==> src/rtl/arbiter_grant_ctrl.sv <==
// Sequential wrapper around the 3-request arbiter next-state logic: request
// synchroniser, Q1/Q0 state register, grant tenure control and grant decode.
module arbiter_grant_ctrl #(
    parameter int SYNC_STAGES = 2,
    parameter int HOLD_W      = 8,
    parameter int MAX_HOLD    = 200
) (
    input  logic CLK,
    input  logic RST,
    input  logic REQ2,
    input  logic REQ1,
    input  logic REQ0,
    input  logic Qp1,
    input  logic Qp0,
    input  logic DONE,
    output logic X2,
    output logic X1,
    output logic X0,
    output logic Q1,
    output logic Q0,
    output logic GNT2,
    output logic GNT1,
    output logic GNT0,
    output logic BUSY,
    output logic TIMEOUT
);

    typedef enum logic [1:0] {
        ST_IDLE    = 2'b00,
        ST_HOLD    = 2'b01,
        ST_RELEASE = 2'b10
    } state_t;

    localparam bit                TIMEOUT_EN = (MAX_HOLD != 0);
    localparam logic [HOLD_W-1:0] HOLD_LAST  = HOLD_W'(MAX_HOLD - 1);

    logic [SYNC_STAGES-1:0][2:0] sync_q, sync_d;
    state_t                      state_q, state_d;
    logic [1:0]                  q_q, q_d;
    logic [HOLD_W-1:0]           cnt_q, cnt_d;
    logic                        timeout_q, timeout_d;
    logic [2:0]                  x;
    logic                        granted_req;

    always_comb begin
        sync_d[0] = {REQ2, REQ1, REQ0};
        for (int i = 1; i < SYNC_STAGES; i++) begin
            sync_d[i] = sync_q[i-1];
        end
    end

    assign x = sync_q[SYNC_STAGES-1];

    // Synchronised request of whichever master currently owns the grant.
    always_comb begin
        granted_req = 1'b0;
        case (q_q)
            2'b01:   granted_req = x[2];
            2'b10:   granted_req = x[1];
            2'b11:   granted_req = x[0];
            default: granted_req = 1'b0;
        endcase
    end

    always_comb begin
        state_d   = state_q;
        q_d       = q_q;
        cnt_d     = cnt_q;
        timeout_d = 1'b0;
        case (state_q)
            ST_IDLE: begin
                if ({Qp1, Qp0} != 2'b00) begin
                    q_d     = {Qp1, Qp0};
                    cnt_d   = '0;
                    state_d = ST_HOLD;
                end
            end
            ST_HOLD: begin
                if (cnt_q != '1) begin
                    cnt_d = cnt_q + 1'b1;
                end
                // DONE outranks withdrawal, which outranks the hold timeout.
                if (DONE) begin
                    q_d     = 2'b00;
                    state_d = ST_RELEASE;
                end else if (!granted_req) begin
                    q_d     = 2'b00;
                    state_d = ST_RELEASE;
                end else if (TIMEOUT_EN && (cnt_q == HOLD_LAST)) begin
                    q_d       = 2'b00;
                    timeout_d = 1'b1;
                    state_d   = ST_RELEASE;
                end
            end
            ST_RELEASE: begin
                state_d = ST_IDLE;
            end
            default: begin
                q_d     = 2'b00;
                state_d = ST_IDLE;
            end
        endcase
    end

    always_ff @(posedge CLK) begin
        if (RST) begin
            sync_q    <= '0;
            state_q   <= ST_IDLE;
            q_q       <= 2'b00;
            cnt_q     <= '0;
            timeout_q <= 1'b0;
        end else begin
            sync_q    <= sync_d;
            state_q   <= state_d;
            q_q       <= q_d;
            cnt_q     <= cnt_d;
            timeout_q <= timeout_d;
        end
    end

    assign {X2, X1, X0} = x;
    assign {Q1, Q0}     = q_q;
    assign GNT2         = (state_q == ST_HOLD) && (q_q == 2'b01);
    assign GNT1         = (state_q == ST_HOLD) && (q_q == 2'b10);
    assign GNT0         = (state_q == ST_HOLD) && (q_q == 2'b11);
    assign BUSY         = (state_q == ST_HOLD) || (state_q == ST_RELEASE);
    assign TIMEOUT      = timeout_q;

endmodule

==> config.mk <==
export PLATFORM = ihp-sg13g2
export DESIGN_NAME = arbiter_grant_ctrl
export DESIGN_NICKNAME = d
export VERILOG_FILES = /design/src/rtl/arbiter_grant_ctrl.sv
export SDC_FILE = /design/constraint.sdc
export NUM_CORES = 1
export LEC_CHECK = 0
export BUFFER_PORTS_ARGS = -buffer_cell sg13g2_buf_2
export CORE_AREA = 20 20 83 86
export DETAILED_ROUTE_END_ITERATION = 8
export DIE_AREA = 0 0 103 106
export PLACE_DENSITY = 0.76
export SLEW_MARGIN = 20
export SYNTH_ARGS = -nofsm -noshare
export SYNTH_HDL_FRONTEND = slang
export SYNTH_SLANG_ARGS = --single-unit
==> constraint.sdc <==
create_clock -name CLK -period 1 [get_ports CLK]
set_input_delay 0.1 -clock CLK [delete_from_list [all_inputs] [get_ports CLK]]
set_output_delay 0.1 -clock CLK [all_outputs]
set_load 0.005 [all_outputs]
==> results of run 1 <==
## cells in the mapped netlist
| master | number |
|---|---|
| a21o_1 | 2 |
| a21oi_1 | 13 |
| a21oi_2 | 1 |
| a22oi_1 | 3 |
| and2_1 | 3 |
| and3_1 | 1 |
| and4_1 | 1 |
| buf_1 | 2 |
| buf_2 | 1 |
| dfrbpq_1 | 19 |
| inv_1 | 2 |
| mux2_1 | 3 |
| nand2_1 | 5 |
| nand2b_1 | 2 |
| nand2b_2 | 1 |
| nand3_1 | 1 |
| nand4_1 | 6 |
| nor2_1 | 8 |
| nor2_2 | 1 |
| nor2b_1 | 10 |
| nor2b_2 | 1 |
| nor3_1 | 5 |
| nor4_2 | 1 |
| o21ai_1 | 5 |
| or2_1 | 1 |
| or3_1 | 1 |
| or3_2 | 1 |
| or4_1 | 1 |
| tiehi | 1 |
| xnor2_1 | 1 |
| xor2_1 | 1 |
## state kept, by name, indices dropped and copies added (netlist names)
register,count
cnt_q,8
sync_d,3
x,3
q_q,2
state_q,2
TIMEOUT,1
## cell type report
type | instances | area share
inverters | 2 | 0.00487
tie cells | 19 | 0.0617
clock buffers | 5 | 0.0203
multi-input cells | 79 | 0.366
repair buffers | 34 | 0.127
flip-flops and latches | 19 | 0.418
clock inverters | 1 | 0.00244
## worst paths after layout
| check | startpoint | end | slack [ns] | cells after the start |
|---|---|---|---|---|
| min | DONE | TIMEOUT | 0.05 | 2 |
| max | cnt_q[2] | cnt_q[5] | 0.05 | 5 |
| min reg2reg | sync_d[5] | x[2] | 0.25 | 1 |
| max reg2reg | cnt_q[2] | cnt_q[5] | 0.05 | 5 |
## kinds of logic (layout without fill, tap and decap cells)
logic type	count (synthesis)	count (layout)
mux	3	3
simple gates	50	50
xor+xnor	2	2
other cells	1	19
compound gates	24	24
buf+inv	5	42
flops	19	19
## where the power goes
group,switching [uW],internal (uW),total [uW]
clock network,156,102,258
logic,82.9,70.9,154
registers,13.6,1060,1070
## through the flow
stage          cell area, um2  TNS, ns  cells
2_1_floorplan            1910        0    122
3_3_place_gp             2140        0    149
3_5_place_dp             2140        0    149
4_1_cts                  2210        0    157
5_1_grt                  2230  -0.0119    159
6_report                 2230        0    159
## what timing repair did
action / CTS / global route
resized for setup: 0 / 4
setup buffers: 2 / 2
setup endpoints to repair: 2 / 10
pin swaps: 0 / 3
## per-layer routing
metal,track usage,vias up
Metal5,0,-
Metal3,0.0579,25
Metal4,0.00138,0
Metal1,-,473
Metal2,0.114,350
==> impl_metrics.yaml, run 1 <==
synth:
  yosys.area.top_type: "dfrbpq_1"
  ys_warn_count: 1
  yosys_register_bits: 19
  syn_inst: 104
  avgSynthCellArea_um2: 17.1
  synth_comb_area_leader: "simple AND/OR/NAND/NOR gates"
  synth_xor_area_frac: 0.0163
  synth_compound_area_frac: 0.132
  synth-simple-area-share: 0.274
  synth_top_area_frac: 0.523
  seq_area_frac_synth: 0.523
  netlist_area_mm2: 0.00178
  synthMuxAreaShare: 0.0306
  synth.distinct_cells: 31
  ys_top_cells_by_area: "dfrbpq_1, a21oi_1, nor2b_1"
clock_tree:
  cts_buffers: 5
  cts_root_buf: "buf_2"
  ctsHtreeMaxLevel: 2
  cts_hold_buf: 0
  cts.sinks: 19
  cts_tree: "built"
  clk_latency_ns: 0.19
  clk_pin_slew_ns: 0.05
  cts_buffer_depth: 2
global_route:
  grt_pass1_vias: 849
  track_usage: 0.0412
  grt_max_degree: 8
  antenna_found_initial: 0
  grt-ovfl-total: 0
  grt_pass1_wl_um: 4860
final_layout:
  final-seq-area_um2: 934
  layout_commonest_cell: "buf_2"
  nNetsFinal: 168
  layout_common_cells: "buf_2, tiehi, dfrbpq_1"
  drive_gt1_frac: 0.220
  antenna_cells: 0
  fin_util: 0.592
  area_delta_synth_final_pct: 25.5
  multiInputGateArea_um2: 816
  fill_cells: 211
worst_setup_path:
  end_kind: "flip-flop"
  cpPeakStageDelay_ns: 0.24
  crit_family: "simple AND/OR/NAND/NOR gates"
  crit_chain: "nand4_1, o21ai_1, and2_1, o21ai_1, a21oi_1"
  cp.required_ns: 1.06
  crit_fanout: 5
  arrival_ns: 1.01
  path_buf_inv: 0
  path_common_cell: "o21ai_1"
  critPathLaunchType: "flip-flop"
  slowest_stage: "dfrbpq_1"
  criticalPathCategory: "reg2reg"
pwr:
  ir_drop_mv: 3.52
  p_per_area_mw_per_mm2: 664
  power.leakage_uw: 0.106
  total_power_uw: 1480
routing:
  highest_layer: "Metal4"
  ant_nets: 0
  routed_wl_um: 3000
  wl_per_cell_um: 18.9
  drc_errors: 0
  routedLengthmetal2_um: 1670
  vias: 848
  vias_per_cell: 5.33
  drt_pass1_iterations: 4
  first_iter_violations: 67
  dr_wl_metal3_um: 1190
  wl_metal4_um: 144
sta:
  period_minus_slack_ns: 0.946
  fin_ws_ns: 0.0543
  max_freq_ghz: 1.06
  rsz0062_at_grt: "yes"
  timing.final.max_slew_violations: 0
  min_period_over_period: 0.946
  setup_viol: 0
  worst_slew_pin_slew_ns: 0.156
  relSlewSlack: 0.938
  hold_violations: 0
  finClkSkew_ns: 0.00669
  holdWs_ns: 0.0468
  drv_fanout: 0
floorplanning:
  initial_core_util: 0.472
  die_h_um: 106
  die_w_um: 103
  rows: 16
  die-area_mm2: 0.0109
  ios: 18
  tap_cells: 0
  core-area_mm2: 0.00377
placed_design:
  gp_congestion: 0.495
  hpwl_um: 2360
  post-place-ws_ns: 0.0711
  io_buffers: 17
flow_run:
  drv_cap: 0
run_status:
  status: "complete, no violations"
hold_path:
  hp-class: "in2reg"
Note: power is estimated with default switching activity, not from simulation.
==> inputs of run 2 (changes only) <==
==> constraint.sdc (replaced) <==
create_clock -name CLK -period 1 [get_ports CLK]
set_input_delay 0.05 -clock CLK [delete_from_list [all_inputs] [get_ports CLK]]
set_output_delay 0.05 -clock CLK [all_outputs]
set_load 0.005 [all_outputs]
==> run 2 against run 1 <==
Global-route usage about the same. Sequential cell count is the same. Sequential share of layout area fell by 1.2 points. Clock power barely moved. Worst setup slack got worse by 0.0031 ns. Routed wire length grew 3.3%. Combinational power increased by 6%. Register-to-register slack about the same. Fmax down 0.32%. Sequential power barely moved.
==> impl_metrics.yaml, run 2 (same netlist as run 1, synthesis figures left out) <==
run_status:
  status: "complete, no violations"
floorplanning:
  die-area_mm2: 0.0109
  initial_core_util: 0.472
  core-area_mm2: 0.00377
  ios: 18
  die_w_um: 103
  tap_cells: 0
  die_h_um: 106
  rows: 16
routing:
  first_iter_violations: 51
  ant_nets: 0
  routed_wl_um: 3100
  drt_pass1_iterations: 4
  vias_per_cell: 5.40
  vias: 880
  drc_errors: 0
  wl_per_cell_um: 19.0
final_layout:
  antenna_cells: 0
  top_register: "cnt_q"
  drive_gt1_frac: 0.209
  largest_reg_flops: 8
  layout_commonest_cell: "buf_2"
  layout_common_cells: "buf_2, tiehi, dfrbpq_1"
  nNetsFinal: 172
  area_delta_synth_final_pct: 29.1
clock_tree:
  cts_root_buf: "buf_2"
  cts_buffers: 5
  cts.sinks: 19
  cts_tree: "built"
  cts_buffer_depth: 2
  ctsHtreeMaxLevel: 2
  clk_pin_slew_ns: 0.06
  clk_latency_ns: 0.19
sta:
  period_minus_slack_ns: 0.949
  min_period_over_period: 0.949
  finClkSkew_ns: 0.00819
  relSlewSlack: 0.934
  setup_tns_ns: 0
  max_freq_ghz: 1.05
  hold_violations: 0
  timing.final.max_slew_violations: 0
  setup_viol: 0
  drv_fanout: 0
  worst_slew_pin_slew_ns: 0.165
  rsz0062_at_grt: "yes"
  holdWs_ns: 0.0927
placed_design:
  hpwl_um: 2360
  gp_congestion: 0.495
  io_buffers: 17
worst_setup_path:
  cpPeakStageDelay_ns: 0.21
  cp.required_ns: 0.95
  end_kind: "primary output"
  criticalPathCategory: "reg2out"
  path_common_cell: "buf_2"
  crit_family: "simple AND/OR/NAND/NOR gates"
  path_buf_inv: 2
  arrival_ns: 0.90
  crit_chain: "nor2b_2, buf_2, and3_1, buf_2"
  slowest_stage: "dfrbpq_2"
  crit_fanout: 6
  critPathLaunchType: "flip-flop"
flow_run:
  drv_cap: 0
global_route:
  grt_max_degree: 8
  grt_pass1_vias: 855
  antenna_found_initial: 0
  track_usage: 0.0417
  grt-ovfl-total: 0
  grt_pass1_wl_um: 4920
pwr:
  p_per_area_mw_per_mm2: 651
  total_power_uw: 1490
  ir_drop_mv: 3.22
  power.leakage_uw: 0.103
hold_path:
  hp-class: "in2reg"
run 2: timing repair:
action / in CTS / in global routing
hold buffers: 1 / 3
gates resized for setup: 0 / 5
hold endpoints to repair: 1 / 3
setup buffers: 2 / 2
setup endpoints to repair: 1 / 11
pin swaps: 0 / 2
run 2: layer usage:
layer   track usage  vias up  wire, um
Metal1            -      482         -
Metal2        0.117      380      1720
Metal3       0.0579       18      1260
Metal4      0.00138        0       118
Metal5            0        -         0
run 2: final timing paths:
check             end  slack, ns  startpoint  cells past startpoint
max              GNT0       0.05  state_q[0]                      4
min            q_q[0]       0.09         Qp0                      3
max reg2reg  cnt_q[5]       0.06    cnt_q[2]                      5
min reg2reg      x[2]       0.25   sync_d[5]                      1
run 2: stage by stage:
step                cells  setup slack (ns)  utilization  area [um2]
floorplan             122            0.0997            -        1910
detailed placement    149            0.0711        0.566        2140
global route          163          -0.00712        0.609        2300
CTS                   158            0.0402        0.588        2220
global placement      149            0.0810        0.566        2140
finish                163            0.0512        0.609        2300
run 2: final cells by class:
class                           count  area (um2)
Multi-Input combinational cell     79         816
Clock inverter                      1        5.44
Sequential cell                    19         934
Fill cell                         207        1480
Clock buffer                        5        45.4
Timing Repair Buffer               38         347
Tie cell                           19         138
Inverter                            2        10.9
run 2: worst reg2reg max path: cells and delay by family (launching register included):
family           cells  stage delay, ns
AND/OR/NAND/NOR      2            0.31
AO/OA/AOI/OAI        3            0.29
flip-flops           1            0.24
run 2: report_power, final:
part,internal [uW],switching (uW)
logic,78.3,85.9
clock network,102,158
registers,1060,13.6
==> inputs of run 3 (changes only) <==
- CORE_AREA: 20 20 83 86 -> not set
- CORE_MARGIN: not set -> 20
- CORE_UTILIZATION: not set -> 35
- DIE_AREA: 0 0 103 106 -> not set
- PLACE_DENSITY: 0.76 -> 0.63
==> run 3 against run 2 <==
Die area rose by 13%. Routed wire length up 2.2%. Clock skew is 0.0068 ns lower. Cell count fell by 2.5%. Critical path depth is 2 higher. Count of clock-buffer cells in the layout stayed put. Utilization down 13 points. Register-to-register slack is essentially flat. Fmax rose by 1.4%. Sequential power is essentially flat. Global-route usage down 0.35 points. Critical path type is now reg2reg. Highest routed layer unchanged.
==> impl_metrics.yaml, run 3 (same netlist as run 1, synthesis figures left out) <==
pwr:
  p_sw_uw: 265
  power.leakage_uw: 0.166
  ir_drop_mv: 4.51
  pwr-share-clk: 0.223
  switching_share: 0.167
  internal-power_uw: 1320
  p_seq_frac: 0.677
  combinationalPowerShare: 0.100
  p_per_area_mw_per_mm2: 692
floorplanning:
  die-area_mm2: 0.0124
  die_h_um: 111
  tap_cells: 0
  ios: 18
  die_w_um: 111
  core-area_mm2: 0.00483
  rows: 18
  initial_core_util: 0.368
global_route:
  grt_pass1_wl_um: 5100
  antenna_found_initial: 0
  grt-ovfl-total: 0
  track_usage: 0.0382
  grt_pass1_vias: 872
  grt_max_degree: 9
placed_design:
  hpwl_um: 2550
  post-place-ws_ns: 0.00999
  postPlaceCellArea_mm2: 0.00214
  place_inst: 149
  io_buffers: 17
  gp_congestion: 0.493
routing:
  wl_per_cell_um: 19.9
  routed_wl_um: 3170
  vias: 865
  ant_nets: 0
  drc_errors: 0
  vias_per_cell: 5.44
  first_iter_violations: 45
  drt_pass1_iterations: 4
sta:
  setup_viol: 0
  holdWs_ns: 0.0107
  period_minus_slack_ns: 0.936
  drv_fanout: 0
  timing.final.max_slew_violations: 0
  fin_ws_ns: 0.0643
  min_period_over_period: 0.936
  max_freq_ghz: 1.07
  hold_violations: 0
  finClkSkew_ns: 0.00136
  rsz0062_at_grt: "no"
  worst_slew_pin_slew_ns: 0.172
  setup_tns_ns: 0
  relSlewSlack: 0.932
clock_tree:
  cts_root_buf: "buf_4"
  cts_buffer_depth: 2
  cts_buffers: 5
  clk_pin_slew_ns: 0.04
  cts.sinks: 19
  clk_latency_ns: 0.18
  ctsHtreeMaxLevel: 2
  cts_tree: "built"
flow_run:
  drv_cap: 0
final_layout:
  antenna_cells: 0
  top_register: "cnt_q"
  largest_reg_flops: 8
  nNetsFinal: 168
  drive_gt1_frac: 0.214
  area_delta_synth_final_pct: 28.6
  layout_common_cells: "tiehi, buf_2, dfrbpq_1"
  stdcell_count: 159
  final_cell_area_mm2: 0.00229
run_status:
  status: "complete, no violations"
worst_setup_path:
  criticalPathCategory: "reg2reg"
  reg2regPathDepth: 6
  crit_fanout: 5
  path_common_cell: "o21ai_1"
  cpPeakStageDelay_ns: 0.21
  critPathLaunchType: "flip-flop"
  crit_chain: "nand4_1, buf_2, o21ai_1, and2_1, o21ai_1, a21oi_1"
  crit_start: "cnt_q[3]"
  slowest_stage: "dfrbpq_2"
  arrival_ns: 1.00
  end_kind: "flip-flop"
  reg2reg_from: "cnt_q[3]"
  cp.required_ns: 1.06
hold_path:
  hp-start: "REQ0"
  whs_path_depth: 2
  hp-class: "in2reg"
run 3: final cells by class:
cell class,count,area (um2)
Fill cell,307,2540
Sequential cell,19,934
Multi-Input combinational cell,79,813
Timing Repair Buffer,34,316
Tie cell,19,138
Clock buffer,5,72.6
Inverter,2,10.9
Clock inverter,1,5.44
run 3: repair_timing:
| action | in CTS | in global routing |
|---|---|---|
| endpoints found under the setup margin | 2 | 9 |
| endpoints found under the hold margin | 1 | 2 |
| pin swaps | 1 | 1 |
| hold buffers | 1 | 2 |
| setup buffers | 1 | 0 |
| resized for setup | 0 | 5 |
run 3: critical path, delay by kind of cell (launching register included):
family	cells	cell delay, ns
DFF	1	0.21
buffers and inverters	1	0.11
AOI/OAI and AO/OA	3	0.25
and+or+nand+nor	2	0.25
run 3: worst paths after layout:
check | to | slack [ns]
worst max-delay path | cnt_q[5] | 0.06
worst min-delay path | sync_d[3] | 0.01
worst max register to register | cnt_q[5] | 0.06
worst min register to register | x[2] | 0.26
run 3: per-stage QoR:
stage                     total power [uW]  utilization
after floorplan                       1170            -
after global placement                1230        0.442
after detailed placement              1230        0.442
after CTS                             1590        0.464
after global routing                  1650        0.474
final                                 1580        0.474
run 3: routing by layer:
layer,up-vias,GRT usage,wire [um]
Metal3,19,0.0572,1320
Metal2,371,0.101,1770
Metal1,475,-,-
Metal4,0,0.000393,76
Metal5,-,0,0
run 3: power by group through the flow:
stage	Sequential, uW	Clock (uW)	Combinational [uW]
after floorplan	1090	0	84.8
after global placement	1080	0	145
after detailed placement	1080	0	147
after CTS	1070	365	150
after global routing	1070	400	176
final	1070	353	159
